[src/rtl/led_seq_pkg.sv]
// Shared definitions for the LED sequencer: mode and state encodings,
// BREATHE duty table and the LED pattern generator.
package led_seq_pkg;

    localparam int STEP_W = 3;

    typedef enum logic [1:0] {
        MODE_OFF     = 2'b00,
        MODE_BLINK   = 2'b01,
        MODE_CHASE   = 2'b10,
        MODE_BREATHE = 2'b11
    } mode_e;

    typedef enum logic [1:0] {
        ST_IDLE = 2'b00,
        ST_ARM  = 2'b01,
        ST_RUN  = 2'b10
    } state_e;

    localparam logic [7:0] BREATHE_DUTY [8] = '{
        8'd0, 8'd64, 8'd128, 8'd192, 8'd255, 8'd192, 8'd128, 8'd64
    };

    // BREATHE compares the low count byte against the duty; 255 means fully on.
    function automatic logic [7:0] led_pattern(input mode_e mode,
                                               input logic [STEP_W-1:0] step,
                                               input logic [7:0] count_lo);
        logic [7:0] duty;
        logic [7:0] pat;
        duty = BREATHE_DUTY[step];
        pat  = 8'h00;
        case (mode)
            MODE_BLINK:   pat = step[0] ? 8'h00 : 8'hFF;
            MODE_CHASE:   pat = 8'h01 << step;
            MODE_BREATHE: pat = ((duty == 8'hFF) || (count_lo < duty)) ? 8'hFF : 8'h00;
            default:      pat = 8'h00;
        endcase
        return pat;
    endfunction

endpackage

[src/rtl/led_sequencer_step_tick_gen.sv]
// Step timing against the upstream free-running count: anchor register,
// wrap-safe delta and single-tick resync when the count has jumped too far.
module step_tick_gen
    import led_seq_pkg::*;
(
    input  logic        clk,
    input  logic        rst,
    input  logic [15:0] current_count,
    input  logic [15:0] period,
    input  logic        load,
    input  logic        track,
    input  logic        cmp_en,
    output logic        tick_req
);

    logic [15:0] anchor_q, anchor_d;
    logic [15:0] eff_period;
    logic [15:0] delta;
    logic        over_one;
    logic        over_two;

    assign eff_period = (period == 16'd0) ? 16'd1 : period;
    assign delta      = current_count - anchor_q;
    // 17-bit compares so doubling the period can never overflow.
    assign over_one   = {1'b0, delta} >= {1'b0, eff_period};
    assign over_two   = {1'b0, delta} >= {eff_period, 1'b0};
    assign tick_req   = cmp_en & over_one;

    always_comb begin
        anchor_d = anchor_q;
        if (load || track) begin
            anchor_d = current_count;
        end else if (cmp_en && over_two) begin
            anchor_d = current_count;
        end else if (cmp_en && over_one) begin
            anchor_d = anchor_q + eff_period;
        end
    end

    always_ff @(posedge clk) begin
        if (rst) begin
            anchor_q <= 16'd0;
        end else begin
            anchor_q <= anchor_d;
        end
    end

endmodule

[src/rtl/led_sequencer.sv]
// LED sequencer top: IDLE/ARM/RUN control, step counter and registered
// LED pattern driven from the step and the selected mode.
module led_sequencer
    import led_seq_pkg::*;
(
    input  logic        clk,
    input  logic        rst,
    input  logic [15:0] current_count,
    input  logic [15:0] period,
    input  logic [1:0]  mode,
    input  logic        enable,
    output logic [7:0]  leds,
    output logic        step_tick,
    output logic [2:0]  step
);

    state_e              state_q, state_d;
    mode_e               mode_in;
    mode_e               mode_prev_q;
    logic [STEP_W-1:0]   step_q, step_d;
    logic                step_tick_q, step_tick_d;
    logic [7:0]          leds_q, leds_d;
    logic                arm_load;
    logic                track;
    logic                cmp_en;
    logic                tick_req;

    assign mode_in = mode_e'(mode);

    step_tick_gen u_tick_gen (
        .clk           (clk),
        .rst           (rst),
        .current_count (current_count),
        .period        (period),
        .load          (arm_load),
        .track         (track),
        .cmp_en        (cmp_en),
        .tick_req      (tick_req)
    );

    always_ff @(posedge clk) begin
        if (rst) begin
            state_q     <= ST_IDLE;
            step_q      <= '0;
            step_tick_q <= 1'b0;
            leds_q      <= 8'h00;
            mode_prev_q <= MODE_OFF;
        end else begin
            state_q     <= state_d;
            step_q      <= step_d;
            step_tick_q <= step_tick_d;
            leds_q      <= leds_d;
            mode_prev_q <= mode_in;
        end
    end

    always_comb begin
        state_d = state_q;
        case (state_q)
            ST_IDLE: state_d = enable ? ST_ARM : ST_IDLE;
            ST_ARM:  state_d = enable ? ST_RUN : ST_IDLE;
            ST_RUN:  state_d = enable ? ST_RUN : ST_IDLE;
            default: state_d = ST_IDLE;
        endcase
    end

    always_comb begin
        step_d      = '0;
        step_tick_d = 1'b0;
        leds_d      = 8'h00;
        arm_load    = 1'b0;
        track       = 1'b0;
        cmp_en      = 1'b0;
        case (state_q)
            ST_ARM: arm_load = 1'b1;
            ST_RUN: begin
                if (enable) begin
                    step_d = step_q;
                    leds_d = led_pattern(mode_in, step_q, current_count[7:0]);
                    // A mode switch restarts the pattern but keeps the time anchor.
                    if (mode_in != mode_prev_q) begin
                        step_d = '0;
                    end else if (mode_in == MODE_OFF) begin
                        track = 1'b1;
                    end else begin
                        cmp_en = 1'b1;
                        if (tick_req) begin
                            step_tick_d = 1'b1;
                            step_d      = step_q + 3'd1;
                        end
                    end
                end
            end
            default: ;
        endcase
    end

    assign leds      = leds_q;
    assign step_tick = step_tick_q;
    assign step      = step_q;

endmodule

[config.mk]
export PLATFORM = asap7
export DESIGN_NAME = led_sequencer
export DESIGN_NICKNAME = d
export VERILOG_FILES = /design/src/rtl/led_seq_pkg.sv /design/src/rtl/led_sequencer_step_tick_gen.sv /design/src/rtl/led_sequencer.sv
export SDC_FILE = /design/constraint.sdc
export NUM_CORES = 1
export LEC_CHECK = 0
export BUFFER_PORTS_ARGS = -buffer_cell BUFx2_ASAP7_75t_R
export CAP_MARGIN = 10
export CORE_ASPECT_RATIO = 0.6
export CORE_MARGIN = 1
export CORE_UTILIZATION = 60
export CORNER = TC
export CTS_CLUSTER_SIZE = 16
export DETAILED_ROUTE_END_ITERATION = 12
export PLACE_DENSITY = 0.82
export SLEW_MARGIN = 20
export SYNTH_ARGS = -nofsm -noshare
export SYNTH_HDL_FRONTEND = slang
export SYNTH_SLANG_ARGS = --single-unit
[constraint.sdc]
# times in ps, capacitances in fF
create_clock -name clk -period 1408 [get_ports clk]
set_clock_uncertainty 15 [all_clocks]
set_input_delay 281.6 -clock clk [delete_from_list [all_inputs] [get_ports clk]]
set_output_delay 281.6 -clock clk [all_outputs]
set_load 3 [all_outputs]
Word level (Yosys, flattened, before mapping)
Memory sizes are Yosys's and may differ from the RTL's.
Cells that the tools add are included.

storage, ports and cells
  bits of input ports = 37
  memory bits (read-only) = 64
  register bits = 32
  output and inout port bits = 12
  memories = 1
  word-level logic and storage cells = 62

cells by class
  reductions and logical operators = 13
  magnitude comparators = 4
  equal/unequal tests = 7
  muxes and demuxes = 22
  bitwise operators = 5
  add/subtract/negate cells = 3
  shift operators = 1

memories
  name             words  bits a word  read ports  clocked after memory_dff  write ports  RTL line           source
  (no name shown)  8      8            1           0                         0            led_seq_pkg.sv:30  duty = BREATHE_DUTY[step];

operator list
  operator                                                            number
  16-bit 2-to-1 mux                                                   4
  8-bit 2-to-1 mux                                                    4
  8-bit one-hot mux with 3 select lines                               1
  16-bit by 17-bit greater-or-equal comparator with 1-bit output      1
  16-bit adder                                                        1
  16-bit greater-or-equal comparator                                  1
  16-bit logical NOT                                                  1
  16-bit subtractor                                                   1
  1-bit 2-to-1 mux                                                    11
  8-bit == test (second input constant)                               1
  8-bit less-than comparator                                          1
  1-bit by 3-bit left shift with 8-bit output (first input constant)  1
  2-bit == test (second input constant)                               3
  5-bit OR reduction                                                  1
  2-bit by 1-bit == test with 1-bit output (second input constant)    2
  4-bit greater-or-equal comparator (second input constant)           1
  2-bit logical NOT                                                   2
  3-bit inverter with 4-bit output                                    1
  2-bit one-hot mux with 2 select lines                               1
  4-bit OR reduction                                                  1
  3-bit by 1-bit adder with 3-bit output (second input constant)      1
  1-bit inverter                                                      3
  3-bit nonzero test                                                  1
  3-bit OR reduction                                                  1
  7 further kinds                                                     9

Longest topological paths before layout
Gate-level depths: netlist of run 1.

  word-level depth = 9
  gate-level depth with buffers = 18
  depth with buffers taken out = 17

Modules after synthesis
From an unflattened synthesis of run 1, not the netlist that was laid out.

second synthesis, totals
  cell total of the unflattened synthesis = 559
  area, all modules = 67.899 µm²

modules (own cells, without submodules)
  module         times used  cells an instance  sequential area each (µm²)  area an instance (µm²)
  step_tick_gen  1           469                4.666                       55.943
  led_sequencer  1           90                 4.666                       11.956

Worst setup path before layout of run 1
Ideal clock, no wire load.

  path kind = input -> register
  from = input period[8]
  to = register u_tick_gen.anchor_q[14]
  setup slack = 588.2 ps
  stages = 18
  arrival = 784.3 ps
  cells stage by stage = BUFx2 > OR4x1 > NOR2x1 > AND5x1 > NOR2x1 > FAx1 > NOR2x1 > AO221x1 > AO222x2 > NAND2x1 > AO221x1 > AND4x1 > OR3x1 > MAJx2 > MAJx2 > XNOR2x2 > NAND2x1 > AO32x1

between the ends
  cells in the longest elaborated chain, start to end = 6

RTL lines
  what                                                                                                   RTL line                                                              source
  start, declared                                                                                        led_sequencer.sv:9                                                    input logic [15:0] period,
  16-bit logical NOT                                                                                     led_sequencer_step_tick_gen.sv:22                                     assign eff_period = (period == 16'd0) ? 16'd1 : period;
  16-bit 2-to-1 mux *                                                                                    led_sequencer_step_tick_gen.sv:22
  16-bit adder / 16-bit by 17-bit greater-or-equal comparator with 1-bit output (equally long branches)  led_sequencer_step_tick_gen.sv:36, led_sequencer_step_tick_gen.sv:26
  16-bit 2-to-1 mux / 1-bit logical AND (equally long branches)                                          led_sequencer_step_tick_gen.sv:35, led_sequencer_step_tick_gen.sv:33
  16-bit 2-to-1 mux                                                                                      led_sequencer_step_tick_gen.sv:33                                     end else if (cmp_en && over_two) begin
  16-bit 2-to-1 mux                                                                                      led_sequencer_step_tick_gen.sv:31                                     if (load || track) begin
  end signal, assigned                                                                                   led_sequencer_step_tick_gen.sv:44                                     anchor_q <= anchor_d;
  end, declared                                                                                          led_sequencer_step_tick_gen.sv:16                                     logic [15:0] anchor_q, anchor_d;

Every way passes the cells marked *; elsewhere a longest branch is shown, timed or not. The select of a mux whose other input is x is not followed.
A chain may end at the register's enable or synchronous reset.

Final worst setup path of run 1
Same ends and word-level chain as after synthesis.

==> impl_metrics.py, run 1 <==
metrics = {
    "clock_network": {
        "cts_hold_buf": 0,
        "path_clk_slew_ps": 21,
        "cts_buffers": 5,
        "cts_buffer_depth": 2,
        "htreeDepth": 2,
        "insertion_delay_ps": 55,
        "cts_sinks": 32,
        "root_buffer": "BUFx4",
        "post-cts-setup-buffer-count": 0,
        "cts_tree": "built",
        "cts-resized-gates": 0,
    },
    "floorplan": {
        "dieWidth_um": 15.3,
        "io_pins": 49,
        "num_rows": 29,
        "coreArea_um2": 104,
        "die_y_um": 10.0,
        "start_util": 0.617,
        "die_area_um2": 154,
    },
    "finish": {
        "fin_nets": 606,
        "antenna_cells": 0,
        "drive_gt1_frac": 0.483,
        "syn2layout_area_growth_pct": 4.84,
        "fin_area_um2": 67.2,
    },
    "sta": {
        "hold_viol_final": 0,
        "min_period_over_period": 0.564,
        "rsz0062_at_grt": "false",
        "setup-tns-final_ps": 0,
        "fmax_mhz": 1260,
        "setup_slack_ps": 614,
        "report.final.setup_viol": 0,
        "slew_headroom": 0.492,
        "min_period_ps": 794,
        "worst_pin_slew_ps": 163,
        "final_max_slew_viol_count": 0,
    },
    "hold_path": {
        "hold_class": "flip-flop to flip-flop",
        "min-delay-start": "state_q[1]",
    },
    "detailed_routing": {
        "dr.pass1.iters": 4,
        "drt_iter0_markers": 153,
        "via_per_inst": 8.34,
        "wl_mm": 1.37,
        "drtAntennaViolNets": 0,
        "vias": 5211,
        "route.detailed.drc": 0,
        "detail_route.wl_per_cell_um": 2.19,
    },
    "worst_setup_path": {
        "startpoint_type": "input pin",
        "arrival_ps": 822,
        "cp-end-kind": "flip-flop",
        "cp_max_fo": 10,
        "crit_required_ps": 1435,
        "worstSetupPathType": "input pin to flip-flop",
        "timing.critical_path.from": "period[8]",
        "r2r_start": "u_tick_gen.anchor_q[1]",
    },
    "power": {
        "ir_worst_vdd_mv": 0.692,
        "leakagePower_nw": 56.5,
        "power_density_nw_per_um2": 1670,
        "finalPower_uw": 112,
    },
    "synthesis": {
        "yosys.area.top_type": "DFFHQNx1",
        "ys_types": 44,
        "ys_seq_area_frac": 0.145,
        "yosys-top-cells-count": "INVx1 (48), XNOR2x2 (43), AND2x2 (42)",
        "yosysMostFrequentCell": "INVx1",
        "syn_avg_cell_area_um2": 0.118,
        "ys_warn_count": 1,
        "ys_ff_latch": 32,
        "yosysTopAreaCellShare": 0.145,
        "synthFlopType": "DFFHQNx1",
        "syn_inst": 545,
        "netlist_area_um2": 64.1,
        "async_flop_share": 0,
        "netlist_top_cells_area": "DFFHQNx1 (15%), XNOR2x2 (11%), AND2x2 (5.7%), XOR2x2 (5.3%), AO21x1 (4.4%)",
        "syn-num-nets": 585,
    },
    "grt": {
        "grt_pass1_wl_mm": 2.13,
        "grt-ovfl-total": 0,
        "track_usage": 0.107,
        "grt_max_degree": 24,
        "grt_pass1_vias": 4534,
    },
    "placement": {
        "dp_slack_ps": 557,
        "place_hpwl_mm": 1.11,
        "placed_area_um2": 66.4,
        "io_buffers": 48,
        "gp_congestion": 0.597,
    },
    "status": {
        "outcome": "finished clean",
    },
    "job": {
        "maxCapViolations": 0,
    },
}
[registers in the layout (all words and copies together), names as in the netlist]
register             flops
leds                     8
mode_prev_q              2
state_q                  2
step                     3
step_tick                1
u_tick_gen.anchor_q     16
[metal layers]
| metal | share of wire | wire length, µm | GRT usage |
|---|---|---|---|
| M3 | 0.43 | 594 | 0.196 |
| M5 | 0.019 | 26 | 0.0157 |
| M6 | 0 | 0 | 0 |
| M2 | 0.38 | 525 | 0.279 |
| M7 | 0 | 0 | 0 |
| M4 | 0.16 | 222 | 0.0287 |
[area by class of cell]
class / instances / area [µm²]
inverter: 48 / 2.10
sequential: 32 / 9.33
tap: 58 / 1.69
fill: 552 / 36.8
clock inverter: 1 / 0.0729
timing repair buffer: 48 / 3.50
clock buffer: 7 / 0.787
multi-input combinational: 431 / 49.8
[layout by cell type, fill, tap and decap left out, drive strengths merged, types with 2 or more instances in the layout]
cell type / Yosys / final
BUF: 34 / 55
INV: 48 / 49
XNOR2: 45 / 45
AND2: 42 / 42
OR2: 32 / 32
AO21: 32 / 32
DFFHQN: 32 / 32
NAND2: 31 / 31
AND3: 31 / 31
XOR2: 21 / 21
MAJ: 21 / 21
OA21: 19 / 19
OA211: 18 / 18
NOR2: 15 / 15
OR3: 15 / 15
AO221: 15 / 15
AND4: 14 / 14
AO32: 11 / 11
OAI21: 9 / 9
OR4: 8 / 8
AO22: 7 / 7
NAND3: 6 / 6
AOI21: 6 / 6
AND5: 5 / 5
OA22: 4 / 4
OA31: 4 / 4
AO222: 3 / 3
FA: 3 / 3
OA222: 2 / 2
OAI22: 2 / 2
AOI221: 2 / 2
NOR3: 2 / 2
[kinds of logic after synthesis]
| logic type | Yosys count | share of synthesized area |
|---|---|---|
| AND/OR/NAND/NOR | 202 | 0.293 |
| AO/OA/AOI/OAI | 139 | 0.265 |
| buffers and inverters | 82 | 0.0787 |
| XOR/XNOR | 66 | 0.165 |
| flip-flops | 32 | 0.145 |
| adder cells (fa/ha/maj) | 24 | 0.0525 |
[where the power goes]
part / total [mW] / switching, mW / internal (mW)
clock network: 0.0199 / 0.00957 / 0.0104
registers: 0.0317 / 0.00297 / 0.0287
logic: 0.0608 / 0.0286 / 0.0322
[critical path: stages]
cell and delay, ps:
BUFx2 31, OR4x1 48, NOR2x1 15, AND5x1 43
NOR2x1 19, FAx1 43, NOR2x1 24, AO221x1 38
AO222x2 43, NAND2x1 25, AO221x1 29, AND4x1 31
OR3x1 23, MAJx2 26, MAJx2 24, XNOR2x2 35
NAND2x1 9, AO32x1 27
[per-stage QoR]
| stage | utilization | cells | hold slack, ps |
|---|---|---|---|
| finish | 0.646 | 625 | 53.1 |
| global placement | 0.638 | 617 | 51.0 |
| floorplan | - | 545 | 47.2 |
| detailed placement | 0.638 | 617 | 50.9 |
| global route | 0.646 | 625 | 53.4 |
| CTS | 0.646 | 625 | 52.6 |
[path summary, 6_finish.rpt]
path / to / slack [ps] / cells after the start
worst max-delay path: u_tick_gen.anchor_q[14] / 614 / 18
worst min-delay path: state_q[0] / 53 / 1
worst min register to register: state_q[0] / 53 / 1
worst max register to register: u_tick_gen.anchor_q[8] / 785 / 12
Power figures use the tool's default switching activity.
==> inputs of run 2 (changes only) <==
==> constraint.sdc (replaced) <==
# times in ps, capacitances in fF
create_clock -name clk -period 825 [get_ports clk]
set_clock_uncertainty 15 [all_clocks]
set_input_delay 165 -clock clk [delete_from_list [all_inputs] [get_ports clk]]
set_output_delay 165 -clock clk [all_outputs]
set_load 3 [all_outputs]
==> run 2 against run 1 <==
- global-route usage shrank 0.11 points
- via count is 3.1% lower
- first-iteration DRC count is 23% higher
- clock power rose by 71%
- sequential power increased by 71%
- sequential cell count is the same
- combinational power increased by 71%
- final cell count stayed put
- cell area stayed put
- non-clock buffer count unchanged
- die area stayed put
==> impl_metrics.py, run 2 (synthesized netlist as in run 1, its figures left out) <==
metrics = {
    "floorplan": {
        "num_rows": 29,
        "coreArea_um2": 104,
        "start_util": 0.617,
        "dieWidth_um": 15.3,
        "io_pins": 49,
        "die_y_um": 10.0,
        "die_area_um2": 154,
    },
    "sta": {
        "min_period_over_period": 0.821,
        "setup-tns-final_ps": 0,
        "hold_viol_final": 0,
        "final_max_slew_viol_count": 0,
        "min_period_ps": 677,
        "fmax_mhz": 1480,
        "rsz0062_at_grt": "false",
        "report.final.setup_viol": 0,
        "setup_slack_ps": 148,
        "slew_headroom": 0.485,
        "worst_pin_slew_ps": 165,
    },
    "placement": {
        "dp_slack_ps": 91.2,
        "placed_area_um2": 66.4,
        "place_hpwl_mm": 1.11,
        "gp_congestion": 0.597,
        "io_buffers": 48,
    },
    "worst_setup_path": {
        "cp_max_fo": 10,
        "crit_required_ps": 852,
        "arrival_ps": 704,
        "cp-end-kind": "flip-flop",
        "worstSetupPathType": "input pin to flip-flop",
        "startpoint_type": "input pin",
    },
    "finish": {
        "final_common_cell": "BUFx2",
        "antenna_cells": 0,
        "regMostFlops": "u_tick_gen.anchor_q",
        "fin_area_um2": 67.2,
        "syn2layout_area_growth_pct": 4.84,
        "largest_reg_flops": 16,
        "fin_nets": 606,
        "drive_gt1_frac": 0.483,
        "final_cell_mix": "BUFx2 (49), INVx1 (48), XNOR2x2 (43)",
    },
    "clock_network": {
        "cts_buffer_depth": 2,
        "cts-resized-gates": 0,
        "insertion_delay_ps": 55,
        "path_clk_slew_ps": 22,
        "cts_tree": "built",
        "cts_sinks": 32,
        "htreeDepth": 2,
        "cts_buffers": 5,
        "post-cts-setup-buffer-count": 0,
        "cts_hold_buf": 0,
        "root_buffer": "BUFx4",
    },
    "detailed_routing": {
        "wl_mm": 1.35,
        "dr.pass1.iters": 4,
        "via_per_inst": 8.08,
        "detail_route.wl_per_cell_um": 2.16,
        "vias": 5052,
        "route.detailed.drc": 0,
        "drt_iter0_markers": 188,
        "drtAntennaViolNets": 0,
    },
    "power": {
        "ir_worst_vdd_mv": 0.888,
        "power_density_nw_per_um2": 2850,
        "finalPower_uw": 192,
        "leakagePower_nw": 56.5,
    },
    "grt": {
        "grt_max_degree": 24,
        "grt_pass1_vias": 4510,
        "grt-ovfl-total": 0,
        "grt_pass1_wl_mm": 2.10,
        "track_usage": 0.106,
    },
    "job": {
        "maxCapViolations": 0,
    },
    "hold_path": {
        "hold_class": "flip-flop to flip-flop",
    },
    "status": {
        "outcome": "finished clean",
    },
}
run 2: cell counts in the layout (fill, tap and decap cells not counted):
No cell type changed its count.
run 2: cell type report:
cell class,count,area (µm²)
clock buffer,7,0.787
inverter,48,2.10
timing repair buffer,48,3.50
clock inverter,1,0.0729
tap,58,1.69
fill,527,36.8
sequential,32,9.33
multi-input combinational,431,49.8
run 2: through the flow:
| stage | util | std cells | hold WS, ps |
|---|---|---|---|
| floorplan | - | 545 | 47.2 |
| global placement | 0.638 | 617 | 51.0 |
| detailed placement | 0.638 | 617 | 52.1 |
| CTS | 0.646 | 625 | 52.9 |
| global route | 0.646 | 625 | 54.0 |
| finish | 0.646 | 625 | 53.4 |
run 2: final timing paths:
path	startpoint	to	slack, ps	cells past startpoint
setup / recovery	period[8]	u_tick_gen.anchor_q[14]	148	18
hold / removal	state_q[1]	state_q[0]	53	1
setup reg to reg	u_tick_gen.anchor_q[1]	u_tick_gen.anchor_q[8]	204	12
hold reg to reg	state_q[1]	state_q[0]	53	1
run 2: report_power, final:
group          internal, mW  switching [mW]
Clock                0.0177          0.0165
Sequential           0.0490         0.00506
Combinational        0.0549          0.0486
run 2: per-layer routing:
metal / global-route usage / vias up / wire [µm]
M5: 0.0177 / 0 / 25
M3: 0.192 / 359 / 599
M4: 0.0310 / 29 / 210
M7: 0 / - / 0
M6: 0 / 0 / 0
M1: - / 1977 / -
M2: 0.274 / 2687 / 518
run 2: worst max-delay path, stage by stage:
cell and delay [ps]:
BUFx2 30, OR4x1 48, NOR2x1 15, AND5x1 43, NOR2x1 18, FAx1 43
NOR2x1 24, AO221x1 38, AO222x2 43, NAND2x1 25, AO221x1 29, AND4x1 31
OR3x1 22, MAJx2 26, MAJx2 24, XNOR2x2 35, NAND2x1 9, AO32x1 28
==> inputs of run 3 (changes only) <==
--- a/config.mk
+++ b/config.mk
@@ -5,6 +5,7 @@
 export SDC_FILE = /design/constraint.sdc
 export NUM_CORES = 1
 export LEC_CHECK = 0
+export ABC_AREA = 1
 export BUFFER_PORTS_ARGS = -buffer_cell BUFx2_ASAP7_75t_R
 export CAP_MARGIN = 10
 export CORE_ASPECT_RATIO = 0.6
@@ -13,7 +14,7 @@
 export CORNER = TC
 export CTS_CLUSTER_SIZE = 16
 export DETAILED_ROUTE_END_ITERATION = 12
-export PLACE_DENSITY = 0.82
+export PLACE_DENSITY = 0.81
 export SLEW_MARGIN = 20
 export SYNTH_ARGS = -nofsm -noshare
 export SYNTH_HDL_FRONTEND = slang
==> constraint.sdc (replaced) <==
# times in ps, capacitances in fF
create_clock -name clk -period 690 [get_ports clk]
set_clock_uncertainty 15 [all_clocks]
set_input_delay 138 -clock clk [delete_from_list [all_inputs] [get_ports clk]]
set_output_delay 138 -clock clk [all_outputs]
set_load 3 [all_outputs]
==> run 3 against run 2 <==
- critical path depth grew 2
- clock power is 13% higher
- power is 48% higher
- largest power group unchanged
- register-to-register slack worse by 79 ps
- sequential share of layout area down 2.7 points
==> impl_metrics.py, run 3 <==
metrics = {
    "power": {
        "power_density_nw_per_um2": 3390,
        "ir_worst_vdd_mv": 1.14,
        "leakagePower_nw": 61.4,
        "finalPower_uw": 285,
    },
    "sta": {
        "final_max_slew_viol_count": 0,
        "rsz0062_at_grt": "false",
        "min_period_ps": 580,
        "fmax_mhz": 1720,
        "worst_pin_slew_ps": 119,
        "setup_slack_ps": 110,
        "setup-tns-final_ps": 0,
        "hold_viol_final": 0,
        "slew_headroom": 0.628,
        "min_period_over_period": 0.841,
        "report.final.setup_viol": 0,
    },
    "synthesis": {
        "async_flop_share": 0,
        "ys_seq_area_frac": 0.115,
        "netlist_top_cells_area": "AOI21x1 (15%), OAI21x1 (12%), DFFHQNx1 (11%), NOR2x1 (11%), NAND2x1 (8.6%)",
        "netlist_area_um2": 81.3,
        "syn_inst": 745,
        "ys_types": 35,
        "yosys-top-cells-count": "INVx1 (116), AOI21x1 (102), NOR2x1 (100)",
        "syn-num-nets": 785,
        "synthFlopType": "DFFHQNx1",
        "syn_avg_cell_area_um2": 0.109,
        "yosys.area.top_type": "AOI21x1",
        "ys_warn_count": 1,
        "yosysTopAreaCellShare": 0.146,
        "yosysMostFrequentCell": "INVx1",
        "ys_ff_latch": 32,
    },
    "placement": {
        "place_hpwl_mm": 1.47,
        "dp_slack_ps": 55.8,
        "placed_area_um2": 83.0,
        "io_buffers": 48,
        "dp_cells": 821,
        "gp_congestion": 0.580,
    },
    "floorplan": {
        "die_y_um": 11.0,
        "io_pins": 49,
        "num_rows": 33,
        "coreArea_um2": 133,
        "start_util": 0.610,
        "dieWidth_um": 17.0,
        "die_area_um2": 187,
    },
    "worst_setup_path": {
        "startpoint_type": "input pin",
        "cp-end-kind": "flip-flop",
        "timing.critical_path.from": "current_count[0]",
        "r2r_start": "u_tick_gen.anchor_q[0]",
        "crit_required_ps": 723,
        "cp_max_fo": 32,
        "worstSetupPathType": "input pin to flip-flop",
        "arrival_ps": 614,
    },
    "status": {
        "outcome": "finished clean",
    },
    "detailed_routing": {
        "wl_mm": 1.68,
        "route.detailed.drc": 0,
        "detail_route.wl_per_cell_um": 2.03,
        "vias": 6080,
        "via_per_inst": 7.33,
        "drt_iter0_markers": 82,
        "dr.pass1.iters": 3,
        "drtAntennaViolNets": 0,
    },
    "finish": {
        "fin_area_um2": 83.8,
        "final_cells": 829,
        "final_cell_mix": "INVx1 (116), AOI21x1 (102), NOR2x1 (100)",
        "drive_gt1_frac": 0.215,
        "largest_reg_flops": 16,
        "fin_nets": 802,
        "fillers": 728,
        "antenna_cells": 0,
        "final_common_cell": "INVx1",
        "regMostFlops": "u_tick_gen.anchor_q",
        "syn2layout_area_growth_pct": 3.19,
    },
    "clock_network": {
        "post-cts-setup-buffer-count": 0,
        "cts_hold_buf": 0,
        "cts_tree": "built",
        "cts_sinks": 32,
        "cts-resized-gates": 0,
        "cts_buffer_depth": 2,
        "htreeDepth": 2,
        "insertion_delay_ps": 55,
        "path_clk_slew_ps": 21,
        "root_buffer": "BUFx4",
        "cts_buffers": 5,
    },
    "hold_path": {
        "hold_class": "flip-flop to flip-flop",
        "min-delay-start": "state_q[1]",
    },
    "job": {
        "maxCapViolations": 0,
    },
    "grt": {
        "grt-ovfl-total": 0,
        "grt_pass1_wl_mm": 2.77,
        "track_usage": 0.113,
        "grt_pass1_vias": 5717,
        "grt_max_degree": 33,
    },
}
## run 3: per-layer routing
metal | wire [µm] | GRT usage | vias up | part of all wire
M1 | - | - | 2387 | -
M2 | 683 | 0.299 | 3282 | 0.41
M3 | 754 | 0.207 | 382 | 0.45
M4 | 220 | 0.0305 | 29 | 0.13
M5 | 24 | 0.0128 | 0 | 0.014
M6 | 0 | 0 | 0 | 0
M7 | 0 | 0 | - | 0
## run 3: area by class of cell
cell class                 instances  area, µm²  share of cell area
clock inverter                     1     0.0729            0.000869
multi-input combinational        551       62.5               0.746
inverter                         121       5.41              0.0645
timing repair buffer              51       3.82              0.0456
clock buffer                       7      0.744             0.00887
tap                               66       1.92              0.0230
sequential                        32       9.33               0.111
## run 3: cell families (layout without fill, tap and decap cells)
| family | Yosys count | count (layout) | share of synthesized area |
|---|---|---|---|
| XOR/XNOR | 59 | 59 | 0.117 |
| AO/OA/AOI/OAI | 223 | 223 | 0.311 |
| adder cells (fa/ha/maj) | 9 | 9 | 0.0172 |
| AND/OR/NAND/NOR | 260 | 260 | 0.325 |
| buffers and inverters | 162 | 180 | 0.115 |
| flip-flops | 32 | 32 | 0.115 |
## run 3: where the power goes
group | total, mW | internal, mW | switching, mW
clock network | 0.0385 | 0.0189 | 0.0196
logic | 0.181 | 0.0692 | 0.112
registers | 0.0647 | 0.0583 | 0.00639
total | 0.285 | 0.146 | 0.138
## run 3: path summary, 6_finish.rpt
path / endpoint / slack, ps / cells past startpoint
worst min-delay path: state_q[0] / 50 / 1
worst max register to register: u_tick_gen.anchor_q[1] / 125 / 19
worst min register to register: state_q[0] / 50 / 1
worst max-delay path: u_tick_gen.anchor_q[5] / 110 / 20
## run 3: critical path: stages
cell     delay, ps
BUFx2           21
NOR2x1          19
INVx1           17
FAx1            35
INVx1           33
NAND2x1         23
AOI21x1         21
NAND3x1         33
INVx2           17
OAI21x1         23
NAND2x1         14
XOR2x2          35
NOR2x1          15
NAND2x2         17
NOR2x1          15
OAI21x1         37
NAND2x2         15
BUFx6f          37
OAI21x1         24
AOI21x1         12
## run 3: metrics by stage
step	utilization	hold slack (ps)
6_report	0.629	50.0
5_1_grt	0.629	54.1
4_1_cts	0.629	50.2
3_5_place_dp	0.623	52.1
3_3_place_gp	0.623	48.6
2_1_floorplan	-	47.1
